File: src/rtl/tipi_pi_bus_ctrl_pkg.sv
// Shared constants and types for the TIPI Pi-side nibble bus controller.
// Holds command nibble encodings, FSM state encoding and default synchronizer depth.
package tipi_pkg;

    localparam int SYNC_STAGES_DEF = 2;

    localparam logic [3:0] CMD_RD_TD = 4'h0;
    localparam logic [3:0] CMD_RD_TC = 4'h1;
    localparam logic [3:0] CMD_RD_RD = 4'h2;
    localparam logic [3:0] CMD_RD_RC = 4'h3;
    localparam logic [3:0] CMD_WR_RD = 4'h8;
    localparam logic [3:0] CMD_WR_RC = 4'h9;

    typedef enum logic [2:0] {
        ST_IDLE,
        ST_RD_HI,
        ST_RD_LO,
        ST_WR_HI,
        ST_WR_LO,
        ST_WR_COMMIT
    } state_t;

    function automatic logic is_read_cmd(input logic [3:0] cmd);
        return (cmd[3:2] == 2'b00);
    endfunction

    function automatic logic is_write_cmd(input logic [3:0] cmd);
        return (cmd[3:1] == 3'b100);
    endfunction

endpackage

File: src/rtl/tipi_pi_bus_ctrl_if.sv
// Pi-facing nibble bus pins: strobe and nibble in from the Pi, nibble/oe/attention back.
// The master modport is the Pi side, the slave modport is the controller.
interface tipi_pi_bus_ctrl_if;
    logic       r_strb;
    logic [3:0] r_nib_in;
    logic [3:0] r_nib_out;
    logic       r_nib_oe;
    logic       r_attn;

    modport master (output r_strb, output r_nib_in,
                    input  r_nib_out, input r_nib_oe, input r_attn);
    modport slave  (input  r_strb, input r_nib_in,
                    output r_nib_out, output r_nib_oe, output r_attn);
endinterface

File: src/rtl/tipi_sync.sv
// Multi-flop synchronizer, DEPTH cycles of latency, no flow control.
// Multi-bit use assumes the source is quasi-static around the sampling point.
module tipi_sync #(
    parameter int WIDTH = 1,
    parameter int DEPTH = 2
) (
    input  logic             clk,
    input  logic             rst_n,
    input  logic [WIDTH-1:0] i_d,
    output logic [WIDTH-1:0] o_q
);
    logic [WIDTH-1:0] r_stg [DEPTH];

    always_ff @(posedge clk or negedge rst_n) begin
        if (!rst_n) begin
            for (int i = 0; i < DEPTH; i++) r_stg[i] <= '0;
        end else begin
            r_stg[0] <= i_d;
            for (int i = 1; i < DEPTH; i++) r_stg[i] <= r_stg[i-1];
        end
    end

    assign o_q = r_stg[DEPTH-1];
endmodule

File: src/rtl/tipi_pi_bus_ctrl.sv
// Pi-side TIPI register exchange: command decode, byte moves in nibbles, attention, timeout.
// Outputs react SYNC_STAGES+1 cycles after a strobe rise; the Pi paces the bus, no backpressure.
module tipi_pi_bus_ctrl
    import tipi_pkg::*;
#(
    parameter int SYNC_STAGES    = SYNC_STAGES_DEF,
    parameter int TIMEOUT_CYCLES = 1024
) (
    input  logic              sys_clk,
    input  logic              sys_rst_n,
    tipi_pi_bus_ctrl_if.slave pi,
    input  logic [7:0]        rpi_td,
    input  logic [7:0]        rpi_tc,
    output logic [7:0]        rd_q,
    output logic [7:0]        rc_q,
    output logic              rd_we,
    output logic              rc_we,
    output logic              busy,
    output logic [7:0]        err_cnt
);
    localparam int            TW       = (TIMEOUT_CYCLES > 1) ? $clog2(TIMEOUT_CYCLES) : 1;
    localparam logic [TW-1:0] TMO_LAST = TW'(TIMEOUT_CYCLES - 1);

    logic       w_strb_s, r_strb_d, w_strb_evt;
    logic [7:0] w_td_s, w_tc_s, w_sel_byte;
    logic [3:0] w_nib;
    logic       w_tmo_hit, w_cmd_bad;
    state_t     r_state, w_state_nxt;
    logic [TW-1:0] r_tmo_cnt;
    logic [7:0] r_err, r_snap, r_wbuf, r_tc_seen, r_rd, r_rc;
    logic [7:0] w_snap_nxt, w_wbuf_nxt, w_tc_seen_nxt, w_rd_nxt, w_rc_nxt;
    logic [3:0] r_nib_out, w_nib_out_nxt;
    logic       r_oe, w_oe_nxt, r_wsel, w_wsel_nxt, r_attn;
    logic       r_rd_we, r_rc_we, w_rd_we_nxt, w_rc_we_nxt;

    tipi_sync #(.WIDTH(1), .DEPTH(SYNC_STAGES)) u_sync_strb (
        .clk(sys_clk), .rst_n(sys_rst_n), .i_d(pi.r_strb), .o_q(w_strb_s));
    tipi_sync #(.WIDTH(8), .DEPTH(SYNC_STAGES)) u_sync_td (
        .clk(sys_clk), .rst_n(sys_rst_n), .i_d(rpi_td), .o_q(w_td_s));
    tipi_sync #(.WIDTH(8), .DEPTH(SYNC_STAGES)) u_sync_tc (
        .clk(sys_clk), .rst_n(sys_rst_n), .i_d(rpi_tc), .o_q(w_tc_s));

    // The Pi holds the nibble stable across the synchronizer delay, so it is sampled raw.
    assign w_nib      = pi.r_nib_in;
    assign w_strb_evt = w_strb_s & ~r_strb_d;
    assign w_tmo_hit  = (r_state != ST_IDLE) && !w_strb_evt && (r_tmo_cnt == TMO_LAST);
    assign w_cmd_bad  = (r_state == ST_IDLE) && w_strb_evt &&
                        !is_read_cmd(w_nib) && !is_write_cmd(w_nib);

    always_comb begin
        case (w_nib[1:0])
            2'd0:    w_sel_byte = w_td_s;
            2'd1:    w_sel_byte = w_tc_s;
            2'd2:    w_sel_byte = r_rd;
            default: w_sel_byte = r_rc;
        endcase
    end

    always_ff @(posedge sys_clk or negedge sys_rst_n) begin
        if (!sys_rst_n) r_state <= ST_IDLE;
        else            r_state <= w_state_nxt;
    end

    always_comb begin
        w_state_nxt = r_state;
        if (w_tmo_hit) begin
            w_state_nxt = ST_IDLE;
        end else begin
            case (r_state)
                ST_IDLE: if (w_strb_evt) begin
                    if (is_read_cmd(w_nib))       w_state_nxt = ST_RD_HI;
                    else if (is_write_cmd(w_nib)) w_state_nxt = ST_WR_HI;
                end
                ST_RD_HI:     if (w_strb_evt) w_state_nxt = ST_RD_LO;
                ST_RD_LO:     if (w_strb_evt) w_state_nxt = ST_IDLE;
                ST_WR_HI:     if (w_strb_evt) w_state_nxt = ST_WR_LO;
                ST_WR_LO:     if (w_strb_evt) w_state_nxt = ST_WR_COMMIT;
                ST_WR_COMMIT: w_state_nxt = ST_IDLE;
                default:      w_state_nxt = ST_IDLE;
            endcase
        end
    end

    always_comb begin
        w_nib_out_nxt = r_nib_out;
        w_oe_nxt      = r_oe;
        w_snap_nxt    = r_snap;
        w_wbuf_nxt    = r_wbuf;
        w_wsel_nxt    = r_wsel;
        w_tc_seen_nxt = r_tc_seen;
        w_rd_nxt      = r_rd;
        w_rc_nxt      = r_rc;
        w_rd_we_nxt   = 1'b0;
        w_rc_we_nxt   = 1'b0;
        if (w_tmo_hit) begin
            w_oe_nxt      = 1'b0;
            w_nib_out_nxt = 4'h0;
        end else begin
            case (r_state)
                ST_IDLE: if (w_strb_evt) begin
                    if (is_read_cmd(w_nib)) begin
                        w_snap_nxt    = w_sel_byte;
                        w_nib_out_nxt = w_sel_byte[7:4];
                        w_oe_nxt      = 1'b1;
                        if (w_nib == CMD_RD_TC) w_tc_seen_nxt = w_sel_byte;
                    end else if (is_write_cmd(w_nib)) begin
                        w_wsel_nxt = (w_nib == CMD_WR_RC);
                    end
                end
                ST_RD_HI: if (w_strb_evt) w_nib_out_nxt = r_snap[3:0];
                ST_RD_LO: if (w_strb_evt) begin
                    w_oe_nxt      = 1'b0;
                    w_nib_out_nxt = 4'h0;
                end
                ST_WR_HI: if (w_strb_evt) w_wbuf_nxt[7:4] = w_nib;
                ST_WR_LO: if (w_strb_evt) w_wbuf_nxt[3:0] = w_nib;
                ST_WR_COMMIT: begin
                    if (r_wsel) begin
                        w_rc_nxt    = r_wbuf;
                        w_rc_we_nxt = 1'b1;
                    end else begin
                        w_rd_nxt    = r_wbuf;
                        w_rd_we_nxt = 1'b1;
                    end
                end
                default: ;
            endcase
        end
    end

    always_ff @(posedge sys_clk or negedge sys_rst_n) begin
        if (!sys_rst_n) begin
            r_nib_out <= 4'h0;
            r_oe      <= 1'b0;
            r_snap    <= 8'h00;
            r_wbuf    <= 8'h00;
            r_wsel    <= 1'b0;
            r_tc_seen <= 8'h00;
            r_rd      <= 8'h00;
            r_rc      <= 8'h00;
            r_rd_we   <= 1'b0;
            r_rc_we   <= 1'b0;
        end else begin
            r_nib_out <= w_nib_out_nxt;
            r_oe      <= w_oe_nxt;
            r_snap    <= w_snap_nxt;
            r_wbuf    <= w_wbuf_nxt;
            r_wsel    <= w_wsel_nxt;
            r_tc_seen <= w_tc_seen_nxt;
            r_rd      <= w_rd_nxt;
            r_rc      <= w_rc_nxt;
            r_rd_we   <= w_rd_we_nxt;
            r_rc_we   <= w_rc_we_nxt;
        end
    end

    always_ff @(posedge sys_clk or negedge sys_rst_n) begin
        if (!sys_rst_n) begin
            r_strb_d  <= 1'b0;
            r_tmo_cnt <= '0;
            r_err     <= 8'h00;
            r_attn    <= 1'b0;
        end else begin
            r_strb_d <= w_strb_s;
            r_attn   <= (w_tc_s != r_tc_seen);
            if ((r_state == ST_IDLE) || w_strb_evt || w_tmo_hit) r_tmo_cnt <= '0;
            else                                                r_tmo_cnt <= r_tmo_cnt + 1'b1;
            if ((w_cmd_bad || w_tmo_hit) && (r_err != 8'hFF)) r_err <= r_err + 8'd1;
        end
    end

    assign pi.r_nib_out = r_nib_out;
    assign pi.r_nib_oe  = r_oe;
    assign pi.r_attn    = r_attn;
    assign rd_q         = r_rd;
    assign rc_q         = r_rc;
    assign rd_we        = r_rd_we;
    assign rc_we        = r_rc_we;
    assign busy         = (r_state != ST_IDLE);
    assign err_cnt      = r_err;
endmodule

File: src/flat_wrapper.sv
// flat-port wrapper written by rule: the top's interface ports become plain ports
module tipi_pi_bus_ctrl_flat import tipi_pkg::*;
#(
    parameter int SYNC_STAGES    = SYNC_STAGES_DEF,
    parameter int TIMEOUT_CYCLES = 1024
)
  (sys_clk, sys_rst_n, rpi_td, rpi_tc, rd_q, rc_q, rd_we, rc_we, busy, err_cnt, pi_r_strb, pi_r_nib_in, pi_r_nib_out, pi_r_nib_oe, pi_r_attn);
  tipi_pi_bus_ctrl_if pi_i ();
  input  logic sys_clk;
  input  logic sys_rst_n;
  input  logic [7:0] rpi_td;
  input  logic [7:0] rpi_tc;
  output logic [7:0] rd_q;
  output logic [7:0] rc_q;
  output logic rd_we;
  output logic rc_we;
  output logic busy;
  output logic [7:0] err_cnt;
  input wire logic [$bits(pi_i.r_strb)-1:0] pi_r_strb;
  input wire logic [$bits(pi_i.r_nib_in)-1:0] pi_r_nib_in;
  output wire logic [$bits(pi_i.r_nib_out)-1:0] pi_r_nib_out;
  output wire logic [$bits(pi_i.r_nib_oe)-1:0] pi_r_nib_oe;
  output wire logic [$bits(pi_i.r_attn)-1:0] pi_r_attn;
  assign pi_i.r_strb = pi_r_strb;
  assign pi_i.r_nib_in = pi_r_nib_in;
  assign pi_r_nib_out = pi_i.r_nib_out;
  assign pi_r_nib_oe = pi_i.r_nib_oe;
  assign pi_r_attn = pi_i.r_attn;
  tipi_pi_bus_ctrl #(.SYNC_STAGES(SYNC_STAGES), .TIMEOUT_CYCLES(TIMEOUT_CYCLES)) u_core (.sys_clk(sys_clk), .sys_rst_n(sys_rst_n), .pi(pi_i), .rpi_td(rpi_td), .rpi_tc(rpi_tc), .rd_q(rd_q), .rc_q(rc_q), .rd_we(rd_we), .rc_we(rc_we), .busy(busy), .err_cnt(err_cnt));
endmodule
File: config.mk
export PLATFORM = ihp-sg13g2
export DESIGN_NAME = tipi_pi_bus_ctrl_flat
export DESIGN_NICKNAME = d
export VERILOG_FILES = /design/src/rtl/tipi_pi_bus_ctrl_pkg.sv /design/src/rtl/tipi_pi_bus_ctrl_if.sv /design/src/rtl/tipi_sync.sv /design/src/rtl/tipi_pi_bus_ctrl.sv /design/src/flat_wrapper.sv
export SDC_FILE = /design/constraint.sdc
export NUM_CORES = 1
export LEC_CHECK = 0
export ABC_CLOCK_PERIOD_IN_PS = 3810
export BUFFER_PORTS_ARGS = -buffer_cell sg13g2_buf_2
export CAP_MARGIN = 20
export CORE_ASPECT_RATIO = 0.7
export CORE_UTILIZATION = 55
export CTS_BUF_LIST = sg13g2_buf_4 sg13g2_buf_8 sg13g2_buf_16
export DETAILED_ROUTE_END_ITERATION = 7
export PLACE_DENSITY_LB_ADDON = 0.12
export SYNTH_ARGS = -nofsm -noshare
export SYNTH_HDL_FRONTEND = slang
export SYNTH_SLANG_ARGS = --single-unit
export TNS_END_PERCENT = 1
File: constraint.sdc
create_clock -name sys_clk -period 3.81 [get_ports sys_clk]
set_clock_uncertainty 0.1 [all_clocks]
set_input_delay 0.381 -clock sys_clk [delete_from_list [all_inputs] [get_ports sys_clk]]
set_output_delay 0.381 -clock sys_clk [all_outputs]
set_load 0.05 [all_outputs]
# Word level (Yosys, flattened, before mapping)

Index checks and enable logic that the tools add are counted.
Widths: inputs -> output; s select.

Word-level logic and storage cells: 105
Flip-flop bits (word level): 101
Input port bits: 23
Output and inout bits: 33

Bitwise logic cells: 5
$add $sub $neg: 2
Reductions and logical operators: 28
Equality and inequality tests: 20
Muxes and demuxes: 28

Operators by type and width:

| operator              | number |
|---|---|
| $mux 3                | 8 |
| $pmux 8 s3            | 1 |
| $mux 4                | 5 |
| $ne 3x1->1 const B    | 5 |
| $pmux 3 s5            | 1 |
| $reduce_and 5->1      | 3 |
| $pmux 4 s3            | 1 |
| $reduce_and 3->1      | 4 |
| $add 10x1->10 const B | 1 |
| $eq 10x10->1 const B  | 1 |
| $mux 1                | 10 |
| $mux 10               | 1 |
| $eq 3x3->1 const B    | 3 |
| $add 8x1->8 const B   | 1 |
| $ne 8x8->1            | 1 |
| $ne 8x8->1 const B    | 1 |
| $reduce_and 4->1      | 2 |
| $eq 3x2->1 const B    | 2 |
| $logic_and 1x1->1     | 6 |
| $reduce_and 6->1      | 1 |
| $reduce_bool 3->1     | 2 |
| $eq 4x1->1 const B    | 1 |
| $eq 4x4->1 const B    | 1 |
| $logic_not 2->1       | 2 |
| other kinds (12)      | 19 |

# Depth between registers and ports, before layout

Gate-level depths: netlist (run 1).

Word-level depth: 7
Gate-level depth with buffers: 7
Gate-level depth less buffers: 6

# Cells and area by module

Synthesis (run 1) repeated with hierarchy kept, for this count alone.

Cells, all modules: 336
Area total of the unflattened synthesis: 7758.2 µm²

By module, submodules not included:

| module                            | instances | cells each | area each (µm²) | seq. area each (µm²) |
|---|---|---|---|---|
| tipi_pi_bus_ctrl                  | 1         | 286        | 5976.4          | 3282.2 |
| tipi_sync at u_core.u_sync_tc ... | 2         | 24         | 841.9           | 783.8 |
| tipi_sync at u_core.u_sync_strb   | 1         | 2          | 98.0            | 98.0 |

# Least setup slack after synthesis (run 1)

OpenSTA, ideal clock, no wires.

Path type: reg-to-reg
Start: register u_core.r_state[2]
End: register u_core.r_tc_seen[0]
Arrival time: 1.127 ns
Period minus slack after synthesis: 1.345 ns
Buffers on the path: 1
Required time: 3.592 ns
Cell stages (with the launch flop): 7
Slack: 2.465 ns
Setup time: 0.118 ns
Path through: dfrbpq_1 > nor3_2 > inv_4 > nor4_2 > nand3b_1 > buf_4 > mux2_1

Longest elaborated chain between the ends: 5
Elaborated cells on any way between the ends: 6
Those cells by class: 1 x bitwise; 5 x reduce/logical

RTL lines:

| item                              | RTL line                | source |
|---|---|---|
| start: declaration                | tipi_pi_bus_ctrl.sv:28  | `state_t r_state, w_state_nxt;` |
| start signal: assignment          | tipi_pi_bus_ctrl.sv:61  | `else r_state <= w_state_nxt;` |
| $reduce_bool 3->1                 | n/a                     |  |
| named net busy                    | flat_wrapper.sv:17      | `output logic busy;` |
| $logic_and 1x1->1 (2 in series)   | tipi_pi_bus_ctrl.sv:46  | `assign w_tmo_hit = (r_state != ST_IDLE) && !w_strb_evt && (r_tmo_cnt == TMO_LAST);` |
| $not 1->1 (no source line)        | n/a                     |  |
| $reduce_and 5->1 (no source line) | n/a                     |  |
| end signal: assignment            | tipi_pi_bus_ctrl.sv:149 | `r_tc_seen <= w_tc_seen_nxt;` |
| end: declaration                  | tipi_pi_bus_ctrl.sv:30  | `logic [7:0] r_err, r_snap, r_wbuf, r_tc_seen, r_rd, r_rc;` |

The timed path passes the listed nets, and every way through them passes these cells.
A chain may end at the register's enable or synchronous reset.

# Final worst setup path (run 1)

Start: register u_core.r_state[2]
End: register u_core.r_tc_seen[6]

Longest elaborated chain between the ends: 5
Elaborated cells on any way between the ends: 6
Those cells by class: 1 x bitwise; 5 x reduce/logical

RTL lines:

| item                                | RTL line |
|---|---|
| $reduce_bool 3->1                   | tipi_pi_bus_ctrl.sv:46 |
| $logic_and 1x1->1 (2 in series)     | tipi_pi_bus_ctrl.sv:46 |
| $not 1->1 (no source line)          | n/a |
| $reduce_and 5->1 (no source line) * | n/a |

Mark *: on every way between the ends. The rest lies on a longest branch, timed or not.

==> flow_summary.json, run 1 <==
{
  "status": "finished, violations left",
  "violations": "fanout limit",
  "vias_in_the_first_global_route": 2677,
  "total_switching_power_w": 0.000671,
  "timing.setup.tns_ps": 0,
  "firstDrtPassIters": 4,
  "clkLatencyLatePin_ps": 460,
  "cp-start-kind": "flop",
  "slew_at_the_pin_closest_to_its_max_slew_limit_ps": 581,
  "place.gp.congestion": 0.490,
  "finalCritPeriodShare_pct": 47.0,
  "dr_iter_0_viols": 102,
  "cts_max_level": 4,
  "worst_setup_path_end_kind": "flop",
  "max-vdd-ir-drop_mv": 5.31,
  "ys_seq_area_share_pct": 67.4,
  "synth_top_cell_by_area": "sg13g2_dfrbpq_1",
  "wl_metal4_um": 171,
  "vias": 2448,
  "placedCellCount": 353,
  "worstPathArrival_ps": 2030,
  "postRouteAntennaNets": 0,
  "initial_utilization_pct": 56.4,
  "critical_path_peak_fanout": 8,
  "final-instance-count-excl-fill": 398,
  "placedInstanceArea_mm2": 0.00792,
  "yosysUniqueCellTypes": 30,
  "setup_violations": 0,
  "max_slew_headroom_at_the_worst_pin_pct": 76.8,
  "layout.cell_area.non_filler_mm2": 0.00900,
  "n_tap_cell": 0,
  "synth.cell_area_mm2": 0.00734,
  "ys.flop_type": "sg13g2_dfrbpq_1",
  "synthSimpleGateAreaFrac_pct": 9.07,
  "fill_cells": 545,
  "grt_start_max_net_pins": 17,
  "postCtsSetupRepairBufs": 0,
  "yosys_warnings": 1,
  "timing.fmax_mhz": 558,
  "routedLengthmetal2_um": 5820,
  "total_wirelength_of_the_detailed_routed_design_um": 11200,
  "placement.setup.worst_slack_ps": 1990,
  "top_layer": "Metal4",
  "cts_tree": "built",
  "synth-seq-cells": 101,
  "dp_hpwl_um": 8190,
  "rows": 25,
  "grt_util_all_layers_pct": 7.06,
  "cts_inserted_buffers": 17,
  "synth_compound_gate_area_share_pct": 3.06,
  "die_width_um": 173,
  "combinational_family_with_the_most_area_after_synthesis": "multiplexers",
  "synth_xor_area_share_pct": 3.95,
  "port-buffer-count": 55,
  "syn_inst": 284,
  "critical_path_class": "flop to flop",
  "grt_remaining_overflow": 0,
  "top_cells_by_area_in_the_synthesized_netlist": "sg13g2_dfrbpq_1, sg13g2_mux2_1, sg13g2_mux4_1",
  "routed_via_density": 6.15,
  "cp_data_required_time_ps": 4050,
  "share_of_cells_above_drive_strength_1_pct": 20.1,
  "share_seq_of_total_power_pct": 55.7,
  "power_report.internal_total_w": 0.00252,
  "die_h_um": 132,
  "power.clock.fraction_pct": 30.0,
  "mappedNetlistNets": 307,
  "total_power_w": 0.00319,
  "clk_path_buf_depth": 2,
  "hold_viol_final": 0,
  "clkTransAtPathRegs_ps": 40,
  "drc": 0,
  "p_leak_nw": 325,
  "switching_share_pct": 21.0,
  "cts_sinks": 101,
  "max_fanout_violation_count": 1,
  "synth.mux.area_fraction_pct": 14.6,
  "number_of_nets_in_the_layout": 412,
  "netlist.area_leader.share_pct": 67.4,
  "fin_ws_ps": 2020,
  "syn_avg_cell_area_um2": 25.9,
  "grt_pass1_wl_um": 18000,
  "floorplan.io_pins": 56,
  "maxSlewViolCount": 0,
  "fin_crit_ps": 1790,
  "layout-area-overhead-vs-synth_pct": 22.6,
  "grt_setup_unrepaired": "false",
  "core_area_mm2": 0.0130,
  "routed-wl-metal3_um": 5240,
  "ctsRootBufferMaster": "sg13g2_buf_4",
  "area_of_the_die_mm2": 0.0228,
  "max_cap_violations": 0,
  "p_per_area_mw_per_mm2": 355,
  "combinationalPowerShare_pct": 14.3,
  "num_antenna_cells": 0,
  "antenna_found_initial": 0,
  "hold_path_class": "primary input to asynchronous set/reset pin",
  "routedWlPerCell_um": 28.2
}
==> power by group through the flow <==
stage               logic (W)  registers, W  clock network (W)
detailed placement   0.000447       0.00180                  0
global route         0.000489       0.00180            0.00102
floorplan            0.000198       0.00189                  0
finish               0.000456       0.00178           0.000959
global placement     0.000445       0.00180                  0
CTS                  0.000462       0.00178           0.000975
==> cell usage after synthesis, types with 4 or more instances <==
cell,count
sg13g2_a22oi_1,5
sg13g2_o21ai_1,8
sg13g2_mux2_2,4
sg13g2_xnor2_1,6
sg13g2_xor2_1,14
sg13g2_nand2_1,11
sg13g2_mux4_1,8
sg13g2_nand2b_1,6
sg13g2_and4_1,4
sg13g2_nand4_1,4
sg13g2_nand3_1,6
sg13g2_a21oi_1,8
sg13g2_nor2_1,18
sg13g2_dfrbpq_1,101
sg13g2_nor3_1,6
sg13g2_inv_1,12
sg13g2_mux2_1,38
==> critical path, cell delays in order, from the launching register on <==
cell and delay, ps:
sg13g2_dfrbpq_1 240, sg13g2_nor3_2 200, sg13g2_inv_4 90, sg13g2_nor4_2 320, sg13g2_nand3b_1 510, sg13g2_mux2_1 220
==> final timing paths <==
path                                                      start  depth (start not counted)  slack [ps]                                 to
hold / removal                                        sys_rst_n                          1          40  u_core.u_sync_td.o_q[2]$_DFF_PN0_
hold reg to reg            u_core.u_sync_tc.r_stg[15]$_DFF_PN0_                          0          90  u_core.u_sync_tc.o_q[7]$_DFF_PN0_
max in group asynchronous                             sys_rst_n                          5        2620      u_core.r_tmo_cnt[9]$_DFF_PN0_
min in group sys_clk                             pi_r_nib_in[3]                          2          60       u_core.r_wbuf[7]$_DFFE_PN0P_
setup reg to reg                  u_core.r_state[2]$_DFFE_PN0P_                          5        2020    u_core.r_tc_seen[6]$_DFFE_PN0P_
setup / recovery                  u_core.r_state[2]$_DFFE_PN0P_                          5        2020    u_core.r_tc_seen[6]$_DFFE_PN0P_
==> registers in the layout (all words and copies together) (netlist names), 3 cells and up <==
name,count
u_core.u_sync_td.o_q,8
u_core.rd_q,8
u_core.r_wbuf,8
u_core.rc_q,8
u_core.r_snap,4
u_core.u_sync_tc.r_stg,8
u_core.pi.r_nib_out,4
u_core.r_tmo_cnt,10
u_core.err_cnt,8
u_core.r_tc_seen,8
u_core.u_sync_td.r_stg,8
u_core.r_state,3
u_core.u_sync_tc.o_q,8
==> area by class of cell <==
| type | count | area [um2] | share of cell area, % |
|---|---|---|---|
| multi-input cells | 164 | 2260 | 25.1 |
| flip-flops and latches | 101 | 4950 | 55.0 |
| clock buffers | 17 | 740 | 8.22 |
| repair buffers | 92 | 922 | 10.2 |
| inverters | 13 | 76.2 | 0.847 |
| clock inverters | 11 | 59.9 | 0.665 |
==> through the flow <==
stage	hold slack [ps]	util (%)
CTS	34.4	69.1
global route	22.2	69.1
finish	41.7	69.1
floorplan	83.6	-
global placement	84.1	60.9
detailed placement	84.2	60.9
==> metal layers <==
| metal | vias up | GRT usage [%] |
|---|---|---|
| Metal1 | 1310 | - |
| Metal2 | 1109 | 17.1 |
| Metal3 | 29 | 11.8 |
| Metal4 | 0 | 0 |
| Metal5 | - | 0 |
==> cells by family after synthesis <==
group	after synthesis
DFF	101
and+or+nand+nor	71
muxes	50
AOI/OAI and AO/OA	23
xor gates and xnor gates	20
buffers and inverters	19
==> what timing repair did <==
item | in CTS | in global routing
setup endpoints to repair | 0 | 0
resized for setup | 0 | 0
hold endpoints to repair | 17 | 0
hold buffers | 17 | 0
==> layout by cell type (no fill, tap or decap), drive strengths merged, types with 7 or more instances in the layout <==
cell type	instances
mux2	42
nand2	11
nor3	7
a21oi	8
nor2	18
dfrbpq	101
inv	24
xor2	14
buf	92
nand2b	7
dlygate4sd3	17
o21ai	8
mux4	8
No activity file was read; power rests on OpenSTA's default activity.
==> run 2, diff against run 1 <==
Settings changed: ABC_AREA set to 1, ABC_CLOCK_PERIOD_IN_PS 3810 to 1500, CORE_UTILIZATION 55 to 51.
Clock period 3.81 ns to 1.5 ns, I/O delays scaled along.
==> run 2 against run 1 <==
The flow finishes with violations (fanout limit, setup timing). Utilization is 0.86 points lower. Sequential cell count unchanged. Combinational power grew to 3.9 times the previous value. Clock-buffer cell count unchanged. Die area up 6.4%. Setup slack worse by 2100 ps. Wire length is 18% higher. Sequential share of layout area fell by 3.6 points. Largest cell class unchanged. Fmax grew 12%. Register-to-register slack got worse by 2100 ps. Critical endpoint is now u_core.r_tmo_cnt[6]$_DFF_PN0_. First-iteration DRC count up 52%.
==> flow_summary.json, run 2 <==
{
  "status": "finished, violations left",
  "violations": "fanout limit, setup timing",
  "setup_violations": 6,
  "vias_in_the_first_global_route": 3334,
  "synth_compound_gate_area_share_pct": 7.12,
  "max-vdd-ir-drop_mv": 12.3,
  "clkLatencyLatePin_ps": 290,
  "cp-start-kind": "flop",
  "ff2ff_setup_slack_ps": -100,
  "netlist.area_leader.share_pct": 67.0,
  "die_width_um": 179,
  "cts_sinks": 101,
  "final_core_util_pct": 68.3,
  "layout_common_cells": "sg13g2_dfrbpq_1, sg13g2_buf_2, sg13g2_nand2_1",
  "critical_path_buf_inv_count": 11,
  "grt_setup_unrepaired": "true",
  "share_of_cells_above_drive_strength_1_pct": 20.9,
  "fin_ws_ps": -100,
  "max_fanout_violation_count": 1,
  "synth.mux.area_fraction_pct": 1.97,
  "switching_share_pct": 24.7,
  "cts_tree": "built",
  "core_area_mm2": 0.0141,
  "routedWlPerCell_um": 24.0,
  "hold-path-cell-count": 0,
  "synth.cell_area_mm2": 0.00739,
  "yosysUniqueCellTypes": 27,
  "p_leak_nw": 353,
  "combinationalPowerShare_pct": 20.3,
  "clkTransAtPathRegs_ps": 30,
  "routedLengthmetal2_um": 6820,
  "max_slew_headroom_at_the_worst_pin_pct": 86.8,
  "cts_inserted_buffers": 17,
  "total_wirelength_of_the_detailed_routed_design_um": 13200,
  "num_antenna_cells": 0,
  "power_report.internal_total_w": 0.00658,
  "place.gp.congestion": 0.501,
  "ys.flop_type": "sg13g2_dfrbpq_1",
  "p_per_area_mw_per_mm2": 907,
  "number_of_nets_in_the_layout": 565,
  "wl_metal4_um": 78,
  "leading_cell_type_in_the_layout_fill_and_taps_excluded": "sg13g2_dfrbpq_1",
  "slowest_delay_ps": 190,
  "routed_via_density": 5.57,
  "dr_iter_0_viols": 155,
  "layout-area-overhead-vs-synth_pct": 30.4,
  "share_seq_of_total_power_pct": 52.0,
  "synth_top_cell_by_area": "sg13g2_dfrbpq_1",
  "grt_pass1_wl_um": 21000,
  "routed-wl-metal3_um": 6310,
  "dp_hpwl_um": 9740,
  "power.clock.fraction_pct": 27.7,
  "floorplan.io_pins": 56,
  "die_h_um": 136,
  "firstDrtPassIters": 4,
  "postRouteAntennaNets": 0,
  "grt_remaining_overflow": 0,
  "cp_top_family": "buffers and inverters",
  "synth_xor_area_share_pct": 2.16,
  "maxSlewViolCount": 0,
  "hold_path_class": "flop to flop",
  "combinational_family_with_the_most_area_after_synthesis": "simple AND/OR/NAND/NOR gates",
  "vias": 3069,
  "critical_path_peak_fanout": 3,
  "area_of_the_die_mm2": 0.0243,
  "syn_avg_cell_area_um2": 19.4,
  "syn_inst": 381,
  "total_switching_power_w": 0.00216,
  "max_cap_violations": 0,
  "clk_path_buf_depth": 2,
  "synthSimpleGateAreaFrac_pct": 18.0,
  "cp.depth": 16,
  "path_common_cell": "sg13g2_buf_1",
  "cts_max_level": 4,
  "n_tap_cell": 0,
  "antenna_found_initial": 0,
  "top_cells_by_area_in_the_synthesized_netlist": "sg13g2_dfrbpq_1, sg13g2_nand2_1, sg13g2_nor2_1",
  "ys_seq_area_share_pct": 67.0,
  "yosys.cell_count.top_type": "sg13g2_dfrbpq_1",
  "grt_util_all_layers_pct": 7.76,
  "timing.setup.tns_ps": -209,
  "cp_slowest_cell": "sg13g2_dfrbpq_2",
  "hold_viol_final": 0,
  "top_register_by_number_of_flip_flops": "u_core.r_tmo_cnt",
  "cp_data_required_time_ps": 1560,
  "synth.cells.most_frequent": "sg13g2_dfrbpq_1, sg13g2_nand2_1, sg13g2_nor2_1, sg13g2_inv_1, sg13g2_a21oi_1",
  "largest_register_ffs": 10,
  "timing.rr.end": "u_core.r_tmo_cnt[6]$_DFF_PN0_",
  "rows": 26,
  "initial_utilization_pct": 52.4,
  "drc": 0,
  "slew_at_the_pin_closest_to_its_max_slew_limit_ps": 331,
  "critPathCapture": "u_core.r_tmo_cnt[6]$_DFF_PN0_",
  "worstRegToRegCells": 16,
  "worstPathArrival_ps": 1660,
  "worst_setup_path_end_kind": "flop",
  "timing.rr.start": "u_core.r_tmo_cnt[1]$_DFF_PN0_",
  "crit_chain": "nand2_2 -> nor3_2 -> buf_2 -> nand3_1 -> buf_1 -> buf_1 -> buf_1 -> buf_1 -> buf_1 -> buf_2 -> buf_2 -> buf_2 -> buf_8 -> inv_2 -> nor2_1 -> nor3_1",
  "port-buffer-count": 55,
  "synth-seq-cells": 101,
  "critical_path_class": "flop to flop",
  "grt_start_max_net_pins": 17,
  "crit_start": "u_core.r_tmo_cnt[1]$_DFF_PN0_",
  "yosys_warnings": 1,
  "mappedNetlistNets": 404,
  "finalCritPeriodShare_pct": 107,
  "fin_crit_ps": 1600,
  "ctsRootBufferMaster": "sg13g2_buf_8",
  "timing.fmax_mhz": 625
}
==> run 2: cell types whose count changed after synthesis, moves of 10 or more <==
cell,previous run,this run
sg13g2_o21ai_1,8,18
sg13g2_nand3_1,6,17
sg13g2_nor2_1,18,42
sg13g2_inv_1,12,39
sg13g2_nand2_1,11,65
sg13g2_mux2_1,38,8
sg13g2_a21oi_1,8,23
==> run 2: what timing repair did <==
| action | 4_1_cts | 5_1_grt |
|---|---|---|
| pin swaps | 2 | 5 |
| resized for setup | 6 | 8 |
| endpoints found under the setup margin | 12 | 36 |
| hold buffers | 22 | 0 |
| hold endpoints to repair | 27 | 0 |
| setup buffers | 22 | 0 |
==> run 2: worst min path at each step <==
stage                                               start                                     to  slack [ps]
floorplan                                       pi_r_strb  u_core.u_sync_strb.r_stg[1]$_DFF_PN0_          80
global placement      u_core.u_sync_tc.r_stg[9]$_DFF_PN0_      u_core.u_sync_tc.o_q[1]$_DFF_PN0_          80
detailed placement  u_core.u_sync_strb.r_stg[1]$_DFF_PN0_       u_core.u_sync_strb.o_q$_DFF_PN0_          80
CTS                  u_core.u_sync_tc.r_stg[10]$_DFF_PN0_      u_core.u_sync_tc.o_q[2]$_DFF_PN0_          80
global route          u_core.u_sync_td.r_stg[9]$_DFF_PN0_      u_core.u_sync_td.o_q[1]$_DFF_PN0_          80
finish              u_core.u_sync_strb.r_stg[1]$_DFF_PN0_       u_core.u_sync_strb.o_q$_DFF_PN0_          90
==> run 2: logic make-up (layout without fill, tap and decap cells) <==
logic type,after synthesis,after routing
and+or+nand+nor,160,160
DFF,101,101
AOI/OAI and AO/OA,55,55
buffers and inverters,46,216
xor gates and xnor gates,11,11
muxes,8,8
==> run 2: layer usage <==
layer | vias up | global-route usage [%] | share of wire, %
Metal1 | 1658 | - | -
Metal2 | 1385 | 17.7 | 52
Metal3 | 24 | 13.7 | 48
Metal4 | 2 | 0 | 0.59
Metal5 | - | 0 | 0.023
==> run 2: area by class of cell <==
type                    instances  area, um2
fillers                       653       4470
inverters                      41        230
repair buffers                147       1470
flip-flops and latches        101       4950
multi-input cells             234       2170
clock inverters                11       59.9
clock buffers                  17        749
==> run 2: worst reg2reg max path, stage by stage, from the launching register on <==
cell	delay [ps]
sg13g2_dfrbpq_2	190
sg13g2_nand2_2	70
sg13g2_nor3_2	90
sg13g2_buf_2	100
sg13g2_nand3_1	100
sg13g2_buf_1	100
sg13g2_buf_1	70
sg13g2_buf_1	60
sg13g2_buf_1	70
sg13g2_buf_1	70
sg13g2_buf_2	80
sg13g2_buf_2	70
sg13g2_buf_2	80
sg13g2_buf_8	70
sg13g2_inv_2	40
sg13g2_nor2_1	30
sg13g2_nor3_1	80
==> run 2: power groups by stage <==
| stage | sequential, W | clock [W] | combinational, W |
|---|---|---|---|
| floorplan | 0.00492 | 0 | 0.000754 |
| global placement | 0.00457 | 0 | 0.00167 |
| detailed placement | 0.00458 | 0 | 0.00170 |
| CTS | 0.00455 | 0.00245 | 0.00178 |
| global route | 0.00459 | 0.00255 | 0.00195 |
| finish | 0.00454 | 0.00242 | 0.00178 |
==> run 2: metrics by stage <==
step           std cells  hold slack, ps  area (um2)  power, W  setup WS, ps
2_1_floorplan        381            82.2        7400   0.00567         -5.85
3_3_place_gp         479            84.3        8250   0.00624         -56.4
3_5_place_dp         479            84.2        8250   0.00628         -79.6
4_1_cts              551            83.9        9600   0.00878          1.25
5_1_grt              551            79.0        9630   0.00910          -208
6_report             551            89.7        9630   0.00874          -100
